**src/rtl/sync_param_fifo_pkg.sv**
```systemverilog
`default_nettype none
// ============================================================================
//  Module      : fifo_pkg
//  Description : Shared types and helpers for the parametrised sync FIFO.
//  Revision    : 1.0 - initial release
// ============================================================================
package fifo_pkg;

    // Sticky error flags reported by the FIFO
    typedef struct packed {
        logic overflow;
        logic underflow;
    } fifo_err_t;

    // Advance a pointer by one, wrapping at depth-1 back to 0 (any depth)
    function automatic int unsigned ptr_inc(input int unsigned ptr,
                                            input int unsigned depth);
        return (ptr == depth - 1) ? 0 : ptr + 1;
    endfunction

endpackage
`default_nettype wire

```
**src/rtl/fifo_mem_2p.sv**
```systemverilog
`default_nettype none
// ============================================================================
//  Module      : fifo_mem_2p
//  Description : DEPTH x WIDTH storage, one synchronous write port and one
//                asynchronous read port. Contents are not reset.
//  Revision    : 1.0 - initial release
// ============================================================================
module fifo_mem_2p #(
    parameter int WIDTH = 8,
    parameter int DEPTH = 4,
    localparam int c_AW = $clog2(DEPTH)
) (
    input  logic             clk,
    input  logic             i_we,
    input  logic [c_AW-1:0]  i_waddr,
    input  logic [WIDTH-1:0] i_wdata,
    input  logic [c_AW-1:0]  i_raddr,
    output logic [WIDTH-1:0] o_rdata
);

    logic [WIDTH-1:0] r_mem [DEPTH];

    // Write port: store data on an accepted push
    always_ff @(posedge clk) begin
        if (i_we) begin
            r_mem[i_waddr] <= i_wdata;
        end
    end

    assign o_rdata = r_mem[i_raddr];

endmodule
`default_nettype wire

```
**src/rtl/sync_param_fifo.sv**
```systemverilog
`default_nettype none
// ============================================================================
//  Module      : sync_param_fifo
//  Description : Single-clock FIFO with programmable almost-full/empty levels,
//                occupancy count, sticky overflow/underflow and selectable
//                first-word-fall-through or registered read data.
//  Revision    : 1.0 - initial release
// ============================================================================
module sync_param_fifo
    import fifo_pkg::*;
#(
    parameter int WIDTH    = 8,
    parameter int DEPTH    = 4,
    parameter int AF_LEVEL = DEPTH - 1,
    parameter int AE_LEVEL = 1,
    parameter int FWFT     = 1,
    localparam int c_CW    = $clog2(DEPTH + 1)
) (
    input  logic             clk,
    input  logic             reset,
    input  logic             push,
    input  logic [WIDTH-1:0] wdata,
    output logic             full,
    output logic             almost_full,
    input  logic             pop,
    output logic [WIDTH-1:0] rdata,
    output logic             rvalid,
    output logic             empty,
    output logic             almost_empty,
    output logic [c_CW-1:0]  count,
    output logic             overflow,
    output logic             underflow,
    input  logic             clr_err
);

    localparam int c_PW = $clog2(DEPTH);

    logic [c_PW-1:0]  r_wr_ptr;
    logic [c_PW-1:0]  r_rd_ptr;
    logic [c_CW-1:0]  r_count;
    logic [c_CW-1:0]  w_count_nxt;
    logic             r_full;
    logic             r_empty;
    logic             r_almost_full;
    logic             r_almost_empty;
    fifo_err_t        r_err;
    logic             w_acc_push;
    logic             w_acc_pop;
    logic [WIDTH-1:0] w_mem_rdata;

    // Requests are only honoured against the registered flags of this cycle
    assign w_acc_push = push & ~r_full;
    assign w_acc_pop  = pop  & ~r_empty;

    // Next occupancy; simultaneous push and pop leave the count unchanged
    always_comb begin
        w_count_nxt = r_count;
        case ({w_acc_push, w_acc_pop})
            2'b10:   w_count_nxt = r_count + 1'b1;
            2'b01:   w_count_nxt = r_count - 1'b1;
            default: w_count_nxt = r_count;
        endcase
    end

    // Pointers, count and flags; flags are registered from the next count
    always_ff @(posedge clk) begin
        if (reset) begin
            r_wr_ptr       <= '0;
            r_rd_ptr       <= '0;
            r_count        <= '0;
            r_full         <= 1'b0;
            r_empty        <= 1'b1;
            r_almost_full  <= (AF_LEVEL == 0);
            r_almost_empty <= 1'b1;
        end else begin
            if (w_acc_push) begin
                r_wr_ptr <= c_PW'(ptr_inc(32'(r_wr_ptr), DEPTH));
            end
            if (w_acc_pop) begin
                r_rd_ptr <= c_PW'(ptr_inc(32'(r_rd_ptr), DEPTH));
            end
            r_count        <= w_count_nxt;
            r_full         <= (w_count_nxt == c_CW'(DEPTH));
            r_empty        <= (w_count_nxt == '0);
            r_almost_full  <= (int'(w_count_nxt) >= AF_LEVEL);
            r_almost_empty <= (int'(w_count_nxt) <= AE_LEVEL);
        end
    end

    // Sticky errors; a fresh error in the same cycle as clr_err keeps the flag set
    always_ff @(posedge clk) begin
        if (reset) begin
            r_err <= '0;
        end else begin
            if (push & r_full) begin
                r_err.overflow <= 1'b1;
            end else if (clr_err) begin
                r_err.overflow <= 1'b0;
            end
            if (pop & r_empty) begin
                r_err.underflow <= 1'b1;
            end else if (clr_err) begin
                r_err.underflow <= 1'b0;
            end
        end
    end

    fifo_mem_2p #(
        .WIDTH (WIDTH),
        .DEPTH (DEPTH)
    ) u_mem (
        .clk     (clk),
        .i_we    (w_acc_push),
        .i_waddr (r_wr_ptr),
        .i_wdata (wdata),
        .i_raddr (r_rd_ptr),
        .o_rdata (w_mem_rdata)
    );

    generate
        if (FWFT != 0) begin : g_fwft
            // Head word shown directly; forced to zero while empty so stale
            // storage never appears on the output
            assign rdata  = r_empty ? '0 : w_mem_rdata;
            assign rvalid = ~r_empty;
        end else begin : g_reg_read
            logic [WIDTH-1:0] r_rdata;
            logic             r_rvalid;

            // Registered read: capture the head word on an accepted pop
            always_ff @(posedge clk) begin
                if (reset) begin
                    r_rdata  <= '0;
                    r_rvalid <= 1'b0;
                end else begin
                    r_rvalid <= w_acc_pop;
                    if (w_acc_pop) begin
                        r_rdata <= w_mem_rdata;
                    end
                end
            end

            assign rdata  = r_rdata;
            assign rvalid = r_rvalid;
        end
    endgenerate

    assign full         = r_full;
    assign almost_full  = r_almost_full;
    assign empty        = r_empty;
    assign almost_empty = r_almost_empty;
    assign count        = r_count;
    assign overflow     = r_err.overflow;
    assign underflow    = r_err.underflow;

endmodule
`default_nettype wire

```
**config.mk**
```make
export PLATFORM = asap7
export DESIGN_NAME = sync_param_fifo
export DESIGN_NICKNAME = d
export VERILOG_FILES = /design/src/rtl/sync_param_fifo_pkg.sv /design/src/rtl/fifo_mem_2p.sv /design/src/rtl/sync_param_fifo.sv
export SDC_FILE = /design/constraint.sdc
export NUM_CORES = 1
export LEC_CHECK = 0
export BUFFER_PORTS_ARGS = -buffer_cell BUFx2_ASAP7_75t_R
export CORE_UTILIZATION = 58
export CORNER = WC
export DETAILED_ROUTE_END_ITERATION = 16
export HOLD_SLACK_MARGIN = 15.0
export PLACE_DENSITY = 0.88
export SLEW_MARGIN = 20
export SYNTH_ARGS = -nofsm -noshare
export SYNTH_HDL_FRONTEND = slang
export SYNTH_SLANG_ARGS = --single-unit
```
**constraint.sdc**
```tcl
# times in ps, capacitances in fF
create_clock -name clk -period 390 [get_ports clk]
set_clock_uncertainty 5 [all_clocks]
set_input_delay 19.5 -clock clk [delete_from_list [all_inputs] [get_ports clk]]
set_output_delay 19.5 -clock clk [all_outputs]
set_load 1 [all_outputs]
```
**asap7_excerpts/config.mk**
```make
# Some lines of asap7/config.mk
# The design's config.mk overrides what is set with ?=.
export DONT_USE_CELLS          = *x1p*_ASAP7* *xp*_ASAP7*
export DONT_USE_CELLS          += SDF* ICG*
export MIN_ROUTING_LAYER       ?= M2
export MIN_CLK_ROUTING_LAYER   ?= M4
export MAX_ROUTING_LAYER       ?= M7
```
**asap7_excerpts/tech.lef**
```lef
# Some lines of asap7/lef/asap7_tech_1x_201209.lef
LAYER M1
  TYPE ROUTING ;
  DIRECTION VERTICAL ;
  PITCH 0.036 ;
  WIDTH 0.018 ;
END M1
LAYER M2
  TYPE ROUTING ;
  DIRECTION HORIZONTAL ;
  WIDTH 0.018 ;
  PITCH 0.045 0.036 ;
END M2
LAYER M3
  TYPE ROUTING ;
  DIRECTION VERTICAL ;
  PITCH 0.036 ;
  WIDTH 0.018 ;
END M3
LAYER M4
  TYPE ROUTING ;
  DIRECTION HORIZONTAL ;
  PITCH 0.048 ;
  WIDTH 0.024 ;
END M4
LAYER M5
  TYPE ROUTING ;
  DIRECTION VERTICAL ;
  PITCH 0.048 ;
  WIDTH 0.024 ;
END M5
LAYER M6
  TYPE ROUTING ;
  DIRECTION HORIZONTAL ;
  PITCH 0.064 ;
  WIDTH 0.032 ;
END M6
LAYER M7
  TYPE ROUTING ;
  DIRECTION VERTICAL ;
  PITCH 0.064 ;
  WIDTH 0.032 ;
  TYPE ROUTING ;
  DIRECTION VERTICAL ;
END M7
# Some lines of asap7/lef/asap7sc7p5t_28_R_1x_220121a.lef
SITE asap7sc7p5t
  CLASS CORE ;
  SIZE 0.054 BY 0.270 ;
END asap7sc7p5t
```
**asap7_excerpts/setRC.tcl**
```tcl
# Some lines of asap7/setRC.tcl
# kohm/um and fF/um, for estimates until the routed wires are extracted.
set_layer_rc -layer M2 -resistance 4.62311E-02 -capacitance 1.84542E-01
set_layer_rc -layer M3 -resistance 3.63251E-02 -capacitance 1.53955E-01
set_layer_rc -layer M4 -resistance 2.03083E-02 -capacitance 1.89434E-01
set_layer_rc -layer M5 -resistance 1.93005E-02 -capacitance 1.71593E-01
set_layer_rc -layer M6 -resistance 1.18619E-02 -capacitance 1.76146E-01
set_layer_rc -layer M7 -resistance 1.25311E-02 -capacitance 1.47030E-01
set_wire_rc -signal -resistance 3.23151E-02 -capacitance 1.73323E-01
set_wire_rc -clock -resistance 5.13971E-02 -capacitance 1.44549E-01
```
**asap7_excerpts/cells.lib**
```liberty
/* Parts of the Liberty data used for synthesis and timing (excerpt, values as in the source). It
   holds, for a selection of cell families, the type with the most instances after synthesis (run
   1). It also covers part of the worst setup path after layout (run 1). Delay tables are given for
   some arcs of that path, cut to the rows and columns near its slews and loads. Of an arc's
   conditions, only those that set its delay on the path are kept. Units and nominal conditions, the
   same in each file, are given once. Other cells, attributes and tables are omitted. */
/* asap7/lib/NLDM/asap7sc7p5t_AO_RVT_SS_nldm_211120.lib.gz */
library (asap7sc7p5t_AO_RVT_SS_nldm_211120) {
  delay_model : table_lookup;
  capacitive_load_unit (1,ff);
  leakage_power_unit : "1pW";
  time_unit : "1ps";
  voltage_unit : "1V";
  input_threshold_pct_fall : 50;
  input_threshold_pct_rise : 50;
  nom_temperature : 100;
  nom_voltage : 0.63;
  output_threshold_pct_fall : 50;
  output_threshold_pct_rise : 50;
  slew_lower_threshold_pct_fall : 10;
  slew_lower_threshold_pct_rise : 10;
  slew_upper_threshold_pct_fall : 90;
  slew_upper_threshold_pct_rise : 90;
  operating_conditions (PVT_0P63V_100C) {
    process : 1;
    temperature : 100;
    voltage : 0.63;
  }
  cell (AO21x1_ASAP7_75t_R) {
    area : 0.08748;
    leakage_power () {
      value : 1595.57;
    }
    pin (Y) {
      direction : output;
      function : "(A1 * A2) + (B)";
    }
    pin (A1) {
      direction : input;
      capacitance : 0.514506;
    }
    pin (A2) {
      direction : input;
      capacitance : 0.528252;
    }
    pin (B) {
      direction : input;
      capacitance : 0.529141;
    }
  }
}
/* asap7/lib/NLDM/asap7sc7p5t_INVBUF_RVT_SS_nldm_220122.lib.gz */
library (asap7sc7p5t_INVBUF_RVT_SS_nldm_211120) {
  lu_table_template (delay_template_7x7_x1) {
    variable_1 : input_net_transition;
    variable_2 : total_output_net_capacitance;
  }
  cell (BUFx12f_ASAP7_75t_R) {
    area : 0.26244;
    pin (Y) {
      direction : output;
      function : "A";
      timing () {
        related_pin : "A";
        timing_sense : positive_unate;
        timing_type : combinational;
        cell_rise (delay_template_7x7_x1) {
          index_1 ("40, 80");
          index_2 ("11.52, 23.04, 46.08");
          values ( \
            "36.8993, 43.8158, 56.9376", \
            "46.1799, 53.2984, 66.4738" \
          );
        }
      }
    }
    pin (A) {
      direction : input;
      capacitance : 2.17579;
    }
  }
  cell (BUFx2_ASAP7_75t_R) {
    area : 0.0729;
    pin (Y) {
      direction : output;
      function : "A";
      timing () {
        related_pin : "A";
        timing_sense : positive_unate;
        timing_type : combinational;
        cell_fall (delay_template_7x7_x1) {
          index_1 ("10, 20, 40");
          index_2 ("1.44, 2.88");
          values ( \
            "29.3422, 33.9744", \
            "32.9584, 37.607", \
            "39.9892, 44.6455" \
          );
        }
      }
    }
    pin (A) {
      direction : input;
      capacitance : 0.5065;
    }
  }
  cell (INVx1_ASAP7_75t_R) {
    area : 0.04374;
    leakage_power () {
      value : 707.158;
    }
    pin (Y) {
      direction : output;
      function : "!A";
    }
    pin (A) {
      direction : input;
      capacitance : 0.578766;
    }
  }
}
/* asap7/lib/NLDM/asap7sc7p5t_OA_RVT_SS_nldm_211120.lib.gz */
library (asap7sc7p5t_OA_RVT_SS_nldm_211120) {
  lu_table_template (delay_template_7x7_x1) {
    variable_1 : input_net_transition;
    variable_2 : total_output_net_capacitance;
  }
  cell (OA211x2_ASAP7_75t_R) {
    area : 0.11664;
    pin (Y) {
      direction : output;
      function : "(A1 * B * C) + (A2 * B * C)";
      timing () {
        related_pin : "B";
        timing_sense : positive_unate;
        timing_type : combinational;
        when : "(A1 * A2 * C)";
        cell_fall (delay_template_7x7_x1) {
          index_1 ("10, 20");
          index_2 ("1.44, 2.88");
          values ( \
            "54.3689, 60.5942", \
            "57.5715, 63.7942" \
          );
        }
      }
    }
    pin (A1) {
      direction : input;
      capacitance : 0.452518;
    }
    pin (A2) {
      direction : input;
      capacitance : 0.481403;
    }
    pin (B) {
      direction : input;
      capacitance : 0.364942;
    }
    pin (C) {
      direction : input;
      capacitance : 0.375156;
    }
  }
  cell (OA21x2_ASAP7_75t_R) {
    area : 0.10206;
    pin (Y) {
      direction : output;
      function : "(A1 * B) + (A2 * B)";
      timing () {
        related_pin : "A2";
        timing_sense : positive_unate;
        timing_type : combinational;
        cell_fall (delay_template_7x7_x1) {
          index_1 ("20, 40");
          index_2 ("1.44, 2.88, 5.76");
          values ( \
            "40.2472, 45.5464, 54.2292", \
            "46.4492, 51.7218, 60.1648" \
          );
        }
      }
    }
    pin (A1) {
      direction : input;
      capacitance : 0.513005;
    }
    pin (A2) {
      direction : input;
      capacitance : 0.542924;
    }
    pin (B) {
      direction : input;
      capacitance : 0.531608;
    }
  }
}
/* asap7/lib/NLDM/asap7sc7p5t_SEQ_RVT_SS_nldm_220123.lib */
library (asap7sc7p5t_SEQ_RVT_SS_nldm_220123) {
  lu_table_template (delay_template_7x7) {
    variable_1 : input_net_transition;
    variable_2 : total_output_net_capacitance;
  }
  cell (DFFHQNx1_ASAP7_75t_R) {
    area : 0.2916;
    leakage_power () {
      value : 3148.24;
    }
    pin (QN) {
      direction : output;
      function : "IQN";
    }
    pin (CLK) {
      direction : input;
      capacitance : 0.446638;
    }
    pin (D) {
      direction : input;
      capacitance : 0.524726;
    }
    ff (IQN,IQNN) {
      clocked_on : "CLK";
      next_state : "!D";
    }
  }
  cell (DFFHQNx2_ASAP7_75t_R) {
    area : 0.30618;
    pin (QN) {
      direction : output;
      function : "IQN";
      timing () {
        related_pin : "CLK";
        timing_sense : non_unate;
        timing_type : rising_edge;
        cell_rise (delay_template_7x7) {
          index_1 ("40, 80");
          index_2 ("1.44, 2.88, 5.76");
          values ( \
            "90.9783, 99.8561, 113.881", \
            "101.407, 110.293, 124.314" \
          );
        }
      }
    }
    pin (CLK) {
      direction : input;
      capacitance : 0.44817;
    }
    pin (D) {
      direction : input;
      capacitance : 0.52508;
    }
    ff (IQN,IQNN) {
      clocked_on : "CLK";
      next_state : "!D";
    }
  }
}
/* asap7/lib/NLDM/asap7sc7p5t_SIMPLE_RVT_SS_nldm_211120.lib.gz */
library (asap7sc7p5t_SIMPLE_RVT_SS_nldm_211120) {
  lu_table_template (delay_template_7x7_x1) {
    variable_1 : input_net_transition;
    variable_2 : total_output_net_capacitance;
  }
  cell (NAND2x1_ASAP7_75t_R) {
    area : 0.08748;
    leakage_power () {
      value : 1019.9;
    }
    pin (Y) {
      direction : output;
      function : "(!A) + (!B)";
      timing () {
        related_pin : "B";
        timing_sense : negative_unate;
        timing_type : combinational;
        cell_fall (delay_template_7x7_x1) {
          index_1 ("40, 80");
          index_2 ("0.72, 1.44");
          values ( \
            "17.6222, 22.6604", \
            "22.5577, 29.4689" \
          );
        }
      }
    }
    pin (A) {
      direction : input;
      capacitance : 0.924899;
    }
    pin (B) {
      direction : input;
      capacitance : 0.924444;
    }
  }
  cell (NOR2x1_ASAP7_75t_R) {
    area : 0.08748;
    leakage_power () {
      value : 1352.53;
    }
    pin (Y) {
      direction : output;
      function : "(!A * !B)";
    }
    pin (A) {
      direction : input;
      capacitance : 0.940205;
    }
    pin (B) {
      direction : input;
      capacitance : 0.955654;
    }
  }
}
```
Use of the excerpt's cells after synthesis (run 1)

Cells by type:

| cell type                     | number | total area (um^2) |
|---|---|---|
| DFFHQNx1                      | 47     | 13.705 |
| AO21x1                        | 34     | 2.974 |
| NOR2x1                        | 32     | 2.799 |
| INVx1                         | 28     | 1.225 |
| NAND2x1                       | 21     | 1.837 |
| OA211x2                       | 16     | 1.866 |
| OA21x2                        | 11     | 1.123 |
| BUFx2                         | 3      | 0.219 |
| types not in the excerpt (20) | 56     | 5.963 |
| all cells                     | 248    | 31.712 |

Slew, load and delay along the final worst setup path (run 1)

Loads are pin plus wire capacitance. Wire resistance can move a delay away from a plain table lookup.

Kind: register -> output
Launch clock arrival: 83.2 ps

Arc by arc:

| cell type | arc     | transitions | wire delay to the input (ps) | slew at the input (ps) | load capacitance (fF) | cell delay (ps) | output arrival (ps) |
|---|---|---|---|---|---|---|---|
| DFFHQNx2  | CLK->QN | rise->rise  | 0.0                          | 64.8                   | 2.44                  | 103.5           | 186.7 |
| BUFx12f   | A->Y    | rise->rise  | 0.3                          | 41.2                   | 26.49                 | 44.0            | 230.9 |
| NAND2x1   | B->Y    | rise->fall  | 3.4                          | 44.0                   | 0.70                  | 18.0            | 252.4 |
| OA211x2   | B->Y    | fall->fall  | 0.1                          | 19.2                   | 0.99                  | 55.4            | 307.8 |
| OA21x2    | A2->Y   | fall->fall  | 0.1                          | 21.7                   | 0.94                  | 38.9            | 346.8 |
| BUFx2     | A->Y    | fall->fall  | 0.1                          | 15.0                   | 1.18                  | 30.3            | 377.3 |

Data arrival time: 377.3 ps
Data required time: 365.5 ps
Slack: -11.8 ps

==> summary.txt, run 1 <==
Final layout
  – Share of layout cells above drive strength 1: 41.8%
  – Final non-filler cell total: 377
  – Most frequent cells in the layout: 82 x BUFx2, 46 x DFFHQNx1, 34 x AO21x1, 32 x NOR2x1, 28 x INVx1
  – Commonest non-fill, non-tap cell in the layout: BUFx2
  – Final nets: 335
  – Area added between synthesis and finish: 23.1%
  – Ant diodes: 0
  – FILL cells: 250

Drt
  – Drt first pass iters: 3
  – Via count: 2296
  – Vias per cell: 6.09
  – Final ANT Viol Nets: 0
  – Drt drc: 0
  – WL per Instance: 1.42 um
  – DRT iter0 DRCs: 21
  – Routed wire length: 537 um

Power and ir drop
  – Switch Pwr: 0.114 mW
  – PwrDens: 10300 nW/um^2
  – Comb pwr share: 32.5%
  – Total power: 0.403 mW
  – Switch share: 28.3%
  – Internal: 0.288 mW
  – Leakage: 462 nW
  – Max VDD drop: 0.00249 V
  – Clock network fraction of design power: 18.0%
  – Sequential power share: 49.5%

Clock network
  – Clk Latency, worst-skew pair: 84 ps
  – Post-CTS setup buffers: 0
  – Clock Root Buffer: BUFx2
  – Clock Path Buffers: 2
  – Cts bufs inserted: 5
  – TritonCTS clock tree: done
  – Number of H-tree levels: 2
  – CTS sink count: 47
  – Clk slew on worst S/H paths: 66 ps

Placed design
  – IO Port Bufs: 30
  – Post-DP HPWL: 339 um
  – Routability cong.: 0.507
  – Dpl cells: 328
  – Pre-CTS setup slack: 54.0 ps

Timing
  – Final min period: 402 ps
  – Setup TNS: -63.6 ps
  – Max Clk Rate: 2.49 GHz
  – Tcrit/Tclk final: 103%
  – Final Slew Violations: 0
  – RSZ-0062 raised after global routing: true
  – Slew margin rel.: 63.1%
  – Final setup fails: 8
  – Least-Margin Pin Slew: 118 ps
  – Setup WS post-layout: -11.8 ps
  – Final hold vios: 0

Logic synthesis
  – Main flop type after synthesis: DFFHQNx1
  – Mapped Avg Cell Area: 0.128 um^2
  – Mapped Area: 31.7 um^2
  – Cells after Synth: 248
  – YS warnings: 1
  – Post-synthesis async set-or-reset flop share: 0%
  – Seq/Total Area, Yosys: 43.2%
  – #FFs+latches synth: 47
  – Count of cell types in the netlist: 28
  – Syn Nets: 261

Outcome
  – Status: complete, but fails checks
  – Failing checks: setup timing

Die
  – Core area: 53.5 um^2
  – Top Ports: 31
  – Die width: 9.39 um
  – Die area: 88.2 um^2
  – Initial Util: 59.2%
  – Cell row count: 27
  – Die Ht: 9.39 um

Worst setup path
  – Critical Path Max Stage Delay: 104 ps
  – CP Max Fanout: 32
  – Crit Path Category: reg2out
  – Crit end category: output port
  – CP max-delay cell: DFFHQNx2
  – Worst EP required: 366 ps
  – Setup slack, reg-to-reg: 27 ps
  – Crit start category: register
  – Crit path cell chain: BUFx12f -> NAND2x1 -> OA211x2 -> OA21x2 -> BUFx2
  – Arrival time at the worst endpoint: 377 ps

Flow run
  – Max Cap Viol: 0

Global route
  – Total Routing Usage GR: 7.91%
  – Gr ovfl total: 0
  – Vias in the first global route: 2198
  – First-pass GRT wire length: 905 um
  – Largest net degree at the start of global routing: 33

Hold path
  – Worst Hold Class: in2reg
sequential cells by signal, summed over array words and instances (netlist names), 2 cells and up, named ones only:
name         flops
r_wr_ptr         2
r_rd_ptr         2
count            3
u_mem.r_mem     32
stage by stage:
step	hold WS (ps)	utilization, %	cell area, um^2
final	20.7	72.9	39.0
after global routing	16.2	72.9	39.0
after CTS	19.9	72.9	39.0
after detailed placement	53.1	65.2	34.9
after global placement	53.0	65.2	34.9
after floorplan	12.3	-	31.7
power by group through the flow:
stage               sequential, mW  clock, mW  combinational (mW)
floorplan                    0.202          0               0.102
global placement             0.203          0               0.116
detailed placement           0.204          0               0.118
CTS                          0.199     0.0731               0.130
global route                 0.202     0.0764               0.138
finish                       0.199     0.0726               0.131
cell type report:
class                      count  area [um^2]  share of cell area (%)
multi-input combinational    156         15.2                    38.8
inverter                      31         1.43                    3.66
clock inverter                 1        0.102                   0.261
clock buffer                   7        0.919                    2.35
timing repair buffer          81         6.14                    15.7
tap                           54         1.57                    4.03
sequential                    47         13.7                    35.1
path summary, 6_finish.rpt:
| kind | start | end | depth (start not counted) |
|---|---|---|---|
| worst max-delay path | register | rdata[7] | 5 |
| worst min-delay path | push | overflow$_SDFFE_PP0P_ | 4 |
| worst max register to register | full$_SDFF_PP0_ | u_mem.r_mem[0][3]$_DFFE_PP_ | 6 |
| worst min register to register | count[2]$_SDFF_PP0_ | almost_full$_SDFF_PP0_ | 1 |
cell families after synthesis:
group	after synthesis	share of synthesized area, %
xor gates and xnor gates	4	2.02
buffers and inverters	45	8.97
and+or+nand+nor	83	23.8
AOI/OAI and AO/OA	69	22.0
DFF	47	43.2
synthesized netlist by cell type, types with 3 or more instances:
master / instances / area [um^2]
OR3x1: 3 / 0.262
BUFx6f: 3 / 0.437
BUFx2: 3 / 0.219
AND4x1: 5 / 0.510
AND3x1: 7 / 0.612
XNOR2x2: 4 / 0.642
OA21x2: 11 / 1.12
AO21x1: 34 / 2.97
BUFx3: 6 / 0.525
NAND2x1: 21 / 1.84
OA211x2: 16 / 1.87
NOR2x1: 32 / 2.80
AND2x2: 7 / 0.612
INVx1: 28 / 1.22
DFFHQNx1: 47 / 13.7
worst max-delay path, delay by kind of cell (launching register included):
family / cells / cell delay (ps)
and+or+nand+nor: 1 / 18
buffers and inverters: 2 / 74
AOI/OAI and AO/OA: 2 / 94
DFF: 1 / 104
routing by layer:
| layer | wire, um | global-route usage (%) | vias up | part of all wire, % |
|---|---|---|---|---|
| M1 | - | - | 968 | - |
| M2 | 201 | 16.7 | 1183 | 37 |
| M3 | 266 | 16.7 | 116 | 50 |
| M4 | 48 | 2.47 | 29 | 8.9 |
| M5 | 20 | 2.53 | 0 | 3.7 |
| M6 | 0 | 0 | 0 | 0 |
| M7 | 0 | 0 | - | 0 |
what timing repair did:
item	CTS	global route
hold buffers	41	0
resized for setup	3	0
setup endpoints to repair	8	8
hold endpoints to repair	46	0
No activity file was read; power rests on OpenSTA's default activity.
==> run 2: changes to the inputs <==
Settings changed: CORE_UTILIZATION 58 to 62, PLACE_DENSITY 0.88 to 0.93.
Clock period 390 ps to 510 ps, I/O delays scaled along.
==> run 2 against run 1 <==
The run now ends clean. Routed wire length is 1.3% lower. Final area is 3.5% lower. Sequential cell count stayed put. Die area is 5.1% lower. Count of clock-buffer cells in the layout is 1 lower. Sequential share of layout area is 1.3 points higher. Critical path type unchanged. Critical endpoint is now rdata[6].
==> summary.txt, run 2 (synthesized netlist as in run 1, its figures left out) <==
Outcome
  – Status: completed

Die
  – Top Ports: 31 (unchanged)
  – Die area: 83.7 um^2 (-5.1%)
  – Die Ht: 9.15 um (-2.6%)
  – Die width: 9.15 um (-2.6%)
  – Core area: 49.7 um^2 (-7.2%)
  – Initial Util: 63.9% (+4.6 points)
  – Cell row count: 26 (-3.7%)

Final layout
  – Biggest register: u_mem.r_mem
  – Post-route cell area: 37.7 um^2 (-3.5%)
  – Commonest non-fill, non-tap cell in the layout: BUFx2
  – Area added between synthesis and finish: 18.8%
  – Final nets: 321 (-4.2%)
  – Most frequent cells in the layout: 72 x BUFx2, 46 x DFFHQNx1, 34 x AO21x1, 32 x NOR2x1, 28 x INVx1
  – Ant diodes: 0 (unchanged)
  – Layout Utilization: 75.8% (+2.9 points)
  – Max FFs per register: 32 (unchanged)
  – Share of layout cells above drive strength 1: 39.2% (-2.6 points)

Power and ir drop
  – PwrDens: 8000 nW/um^2 (-22%)
  – Clock network fraction of design power: 17.5% (-0.5 points)
  – Leakage: 432 nW (-6.5%)
  – Max VDD drop: 0.00214 V (-14%)
  – Sequential power share: 51.2% (+1.7 points)
  – Switch Pwr: 0.0858 mW (-25%)
  – Comb pwr share: 31.3% (-1.2 points)
  – Internal: 0.215 mW (-25%)
  – Switch share: 28.5% (+0.21 points)

Timing
  – Least-Margin Pin Slew: 232 ps (+114 ps)
  – Max Clk Rate: 2.12 GHz
  – Final hold vios: 0 (unchanged)
  – Final setup fails: 0 (-8)
  – Setup TNS: 0 ps (+63.6 ps)
  – Final Slew Violations: 0 (unchanged)
  – Worst hold slack: 19.5 ps (-1.21 ps)
  – RSZ-0062 raised after global routing: false
  – Slew margin rel.: 27.6% (-35 points)
  – Final min period: 471 ps
  – Tcrit/Tclk final: 92.3%

Worst setup path
  – Crit path cell chain: NAND2x1 -> OA211x2 -> OA21x2 -> BUFx2
  – Crit end category: output port
  – Delay-heaviest family, CP: flip-flops
  – Crit start category: register
  – CP Max Fanout: 32 (unchanged)
  – Worst EP required: 480 ps (+114 ps)
  – Crit Path Category: reg2out
  – Arrival time at the worst endpoint: 440 ps (+63 ps)
  – Setup slack, reg-to-reg: 106 ps (+79 ps)
  – Worst Path Buf+Inv: 1 (-1)
  – CP max-delay cell: DFFHQNx2
  – Critical Path Max Stage Delay: 188 ps (+84 ps)

Drt
  – WL per Instance: 1.47 um (+3.1%)
  – Via count: 2282 (-0.61%)
  – Routed wire length: 530 um (-1.3%)
  – DR WL M3: 263 um (-1.1%)
  – Final ANT Viol Nets: 0 (unchanged)
  – M4 routed wirelength: 39 um (-19%)
  – Drt drc: 0 (unchanged)
  – Vias per cell: 6.32 (+3.8%)
  – DRT iter0 DRCs: 51 (+140%)
  – Drt first pass iters: 4 (+1)
  – M2 wire length: 201 um (unchanged)

Global route
  – Total Routing Usage GR: 8.15% (+0.24 points)
  – Vias in the first global route: 2132 (-3.0%)
  – First-pass GRT wire length: 902 um (-0.33%)
  – Gr ovfl total: 0 (unchanged)
  – Largest net degree at the start of global routing: 33 (unchanged)

Clock network
  – CTS sink count: 47 (unchanged)
  – Post-CTS resize count: 0 (-3)
  – Cts bufs inserted: 5 (unchanged)
  – Clk Latency, worst-skew pair: 85 ps (about the same)
  – Cts hold-fix bufs: 32 (-22%)
  – Number of H-tree levels: 2 (unchanged)
  – Post-CTS setup buffers: 0 (unchanged)
  – Clock Root Buffer: BUFx2
  – Clk slew on worst S/H paths: 68 ps (+2 ps)
  – TritonCTS clock tree: done
  – Clock Path Buffers: 2 (unchanged)

Flow run
  – Max Cap Viol: 0 (unchanged)

Placed design
  – Dpl cell area: 34.1 um^2 (-2.3%)
  – IO Port Bufs: 30 (unchanged)
  – Post-DP HPWL: 335 um (-1.1%)
  – Routability cong.: 0.510 (+0.63%)

Hold path
  – Worst Hold Class: in2reg
run 2: changes by cell type in the layout (fill, tap and decap cells not counted), sizes merged:
cell and change:
BUF -15, INV +1
run 2: stage by stage:
step | power [mW] | cells | setup slack (ps)
after CTS | 0.300 | 357 | 43.3
after detailed placement | 0.245 | 317 | 131
after global routing | 0.311 | 361 | 23.3
after floorplan | 0.233 | 248 | 186
after global placement | 0.243 | 317 | 142
final | 0.301 | 361 | 39.2
run 2: cell type report:
cell class	count	area [um^2]
clock buffer	6	0.802
clock inverter	2	0.146
fill	258	12.0
inverter	31	1.43
multi-input combinational	156	15.2
sequential	47	13.7
tap	52	1.52
timing repair buffer	67	4.88
run 2: routing by layer:
| layer | vias to the layer above | GRT usage, % | part of all wire [%] |
|---|---|---|---|
| M6 | 0 | 0 | 0 |
| M1 | 940 | - | - |
| M2 | 1196 | 17.1 | 38 |
| M4 | 27 | 2.01 | 7.4 |
| M3 | 119 | 16.6 | 50 |
| M5 | 0 | 3.90 | 4.7 |
| M7 | - | 0 | 0 |
run 2: worst paths after layout:
kind | start | end | cells past startpoint
hold reg to reg | count[2]$_SDFF_PP0_ | almost_full$_SDFF_PP0_ | 1
setup reg to reg | r_wr_ptr[0]$_SDFFE_PP0P_ | u_mem.r_mem[3][5]$_DFFE_PP_ | 5
setup / recovery | register | rdata[6] | 4
hold / removal | wdata[7] | u_mem.r_mem[3][7]$_DFFE_PP_ | 4
run 2: worst min-delay path, cell delays in order:
cell	delay, ps
BUFx2	23
BUFx2	29
BUFx2	31
AO21x1	31
run 2: power by group through the flow:
stage | clock [mW] | sequential (mW) | combinational (mW)
after floorplan | 0 | 0.154 | 0.0783
after global placement | 0 | 0.157 | 0.0856
after detailed placement | 0 | 0.158 | 0.0870
after CTS | 0.0529 | 0.154 | 0.0932
after global routing | 0.0554 | 0.156 | 0.0996
final | 0.0526 | 0.154 | 0.0943
==> run 3: changes to the inputs <==
Settings changed: CORE_UTILIZATION 62 to 52, PLACE_DENSITY 0.93 to 0.84, RECOVER_POWER set to 25.
Clock period 510 ps to 400 ps, I/O delays scaled along.
==> run 3 against run 2 <==
The flow now finishes with violations (setup timing). Die area grew 15%. Critical path depth grew 1. Routed wire length grew 11%. Sequential share of layout area shrank 1.5 points. Clock power grew 35%. Count of clock-buffer cells in the layout grew 2. Combinational power grew 37%. Cell count grew 5.5%. Critical path type unchanged.
==> summary.txt, run 3 (synthesized netlist as in run 1, its figures left out) <==
Die
  – Die Ht: 9.81 um (+7.2%)
  – Cell row count: 28 (+7.7%)
  – Die width: 9.81 um (+7.2%)
  – Die area: 96.2 um^2 (+15%)
  – Initial Util: 53.9% (-9.9 points)
  – Core area: 58.8 um^2 (+18%)
  – Top Ports: 31 (unchanged)

Worst setup path
  – Worst EP required: 375 ps (-104 ps)
  – Arrival time at the worst endpoint: 376 ps (-64 ps)
  – CP Max Fanout: 16 (-50%)
  – CP max-delay cell: DFFHQNx2
  – Delay-heaviest family, CP: flip-flops
  – Worst Path Buf+Inv: 2 (+1)
  – Crit path cell chain: BUFx12f -> NAND2x1 -> OA211x2 -> OA21x2 -> BUFx2
  – Crit Path Category: reg2out
  – Crit end category: output port
  – Critical Path Max Stage Delay: 109 ps (-79 ps)
  – Crit start category: register

Final layout
  – Final nets: 337 (+5.0%)
  – Commonest non-fill, non-tap cell in the layout: BUFx2
  – Area added between synthesis and finish: 23.9%
  – Final non-filler cell total: 381 (+5.5%)
  – Biggest register: u_mem.r_mem
  – Max FFs per register: 32 (unchanged)
  – Share of layout cells above drive strength 1: 42.2% (+3.0 points)
  – Most frequent cells in the layout: 86 x BUFx2, 46 x DFFHQNx1, 34 x AO21x1, 32 x NOR2x1, 28 x INVx1
  – Ant diodes: 0 (unchanged)

Global route
  – First-pass GRT wire length: 951 um (+5.4%)
  – Total Routing Usage GR: 7.60% (-0.55 points)
  – Largest net degree at the start of global routing: 33 (unchanged)
  – Vias in the first global route: 2210 (+3.7%)
  – Gr ovfl total: 0 (unchanged)

Power and ir drop
  – Comb pwr share: 32.7% (+1.4 points)
  – Switch Pwr: 0.110 mW (+28%)
  – Switch share: 27.8% (-0.67 points)
  – Total power: 0.395 mW (+31%)
  – Leakage: 465 nW (+7.7%)
  – Max VDD drop: 0.00379 V (+77%)
  – PwrDens: 10000 nW/um^2 (+26%)
  – Internal: 0.284 mW (+32%)
  – Clock network fraction of design power: 18.0% (+0.5 points)
  – Sequential power share: 49.3% (-1.9 points)

Outcome
  – Status: complete, but fails checks
  – Failing checks: setup timing

Placed design
  – Post-DP HPWL: 363 um (+8.1%)
  – Pre-CTS setup slack: 48.1 ps (-83.2 ps)
  – IO Port Bufs: 30 (unchanged)
  – Routability cong.: 0.518 (+1.5%)
  – Dpl cells: 330 (+4.1%)

Clock network
  – Number of H-tree levels: 2 (unchanged)
  – Clock Path Buffers: 2 (unchanged)
  – Clk Latency, worst-skew pair: 83 ps (about the same)
  – Cts bufs inserted: 5 (unchanged)
  – Clock Root Buffer: BUFx2
  – TritonCTS clock tree: done
  – CTS sink count: 47 (unchanged)
  – Clk slew on worst S/H paths: 65 ps (-3 ps)

Flow run
  – Max Cap Viol: 0 (unchanged)

Timing
  – Final setup fails: 2 (+2)
  – Tcrit/Tclk final: 100%
  – Final hold vios: 0 (unchanged)
  – Setup WS post-layout: -0.934 ps (-40.1 ps)
  – Final Slew Violations: 0 (unchanged)
  – Max Clk Rate: 2.49 GHz
  – Setup TNS: -1.70 ps (-1.70 ps)
  – Worst hold slack: 28.3 ps (+8.85 ps)
  – Slew margin rel.: 63.5% (+36 points)
  – Final min period: 401 ps
  – Least-Margin Pin Slew: 117 ps (-115 ps)
  – RSZ-0062 raised after global routing: true

Drt
  – Final ANT Viol Nets: 0 (unchanged)
  – Via count: 2309 (+1.2%)
  – Drt first pass iters: 4 (unchanged)
  – DRT iter0 DRCs: 45 (-12%)
  – Vias per cell: 6.06 (-4.1%)
  – WL per Instance: 1.54 um (+4.9%)
  – Routed wire length: 587 um (+11%)
  – Drt drc: 0 (unchanged)

Hold path
  – Worst Hold Class: in2reg
run 3: changes by cell type in the layout (fill, tap and decap cells not counted):
cell | previous run | this run
BUFx12f | 0 | 1
BUFx2 | 72 | 86
BUFx4f | 0 | 2
BUFx6f | 0 | 1
INVx3 | 2 | 0
run 3: stage by stage:
| stage | util [%] | cell area [um^2] |
|---|---|---|
| floorplan | - | 31.7 |
| global placement | 59.4 | 34.9 |
| detailed placement | 59.4 | 34.9 |
| CTS | 66.4 | 39.0 |
| global route | 66.8 | 39.3 |
| finish | 66.8 | 39.3 |
run 3: per-layer routing:
metal / up-vias / part of all wire (%) / track usage (%) / routed length (um)
M4: 30 / 6.8 / 1.63 / 40
M3: 105 / 51 / 16.2 / 301
M2: 1202 / 37 / 15.7 / 218
M1: 972 / - / - / -
M7: - / 0 / 0 / 0
M6: 0 / 0 / 0 / 0
M5: 0 / 4.4 / 3.23 / 26
run 3: final timing paths:
path | slack, ps | from | endpoint | depth (start not counted)
setup / recovery | -0.9 | register | rdata[3] | 5
hold / removal | 28 | pop | register | 5
setup reg to reg | 36 | full$_SDFF_PP0_ | count[1]$_SDFF_PP0_ | 5
hold reg to reg | 85 | count[2]$_SDFF_PP0_ | almost_full$_SDFF_PP0_ | 1
run 3: cell type report:
class / count / area [um^2]
tap: 56 / 1.63
sequential: 47 / 13.7
fill: 293 / 19.5
clock buffer: 8 / 1.04
multi-input combinational: 156 / 15.2
inverter: 31 / 1.43
timing repair buffer: 83 / 6.31
run 3: worst min-delay path, stage by stage:
cell and delay [ps]:
BUFx2 23, BUFx2 31, NAND2x1 28, NAND2x1 21, AND3x1 26
run 3: power by group through the flow:
stage / sequential [mW] / clock [mW] / combinational [mW]
global route: 0.197 / 0.0748 / 0.136
finish: 0.194 / 0.0710 / 0.129
detailed placement: 0.199 / 0 / 0.115
CTS: 0.194 / 0.0715 / 0.129
global placement: 0.199 / 0 / 0.113
floorplan: 0.197 / 0 / 0.0998
run 3: timing repair:
| item | 4_1_cts | 5_1_grt |
|---|---|---|
| setup endpoints to repair | 8 | 8 |
| gates cloned | 0 | 1 |
| setup buffers | 0 | 0 |
| endpoints found under the hold margin | 46 | 1 |
| pin swaps | 0 | 0 |
| hold buffers | 41 | 1 |
| gates resized for setup | 2 | 3 |
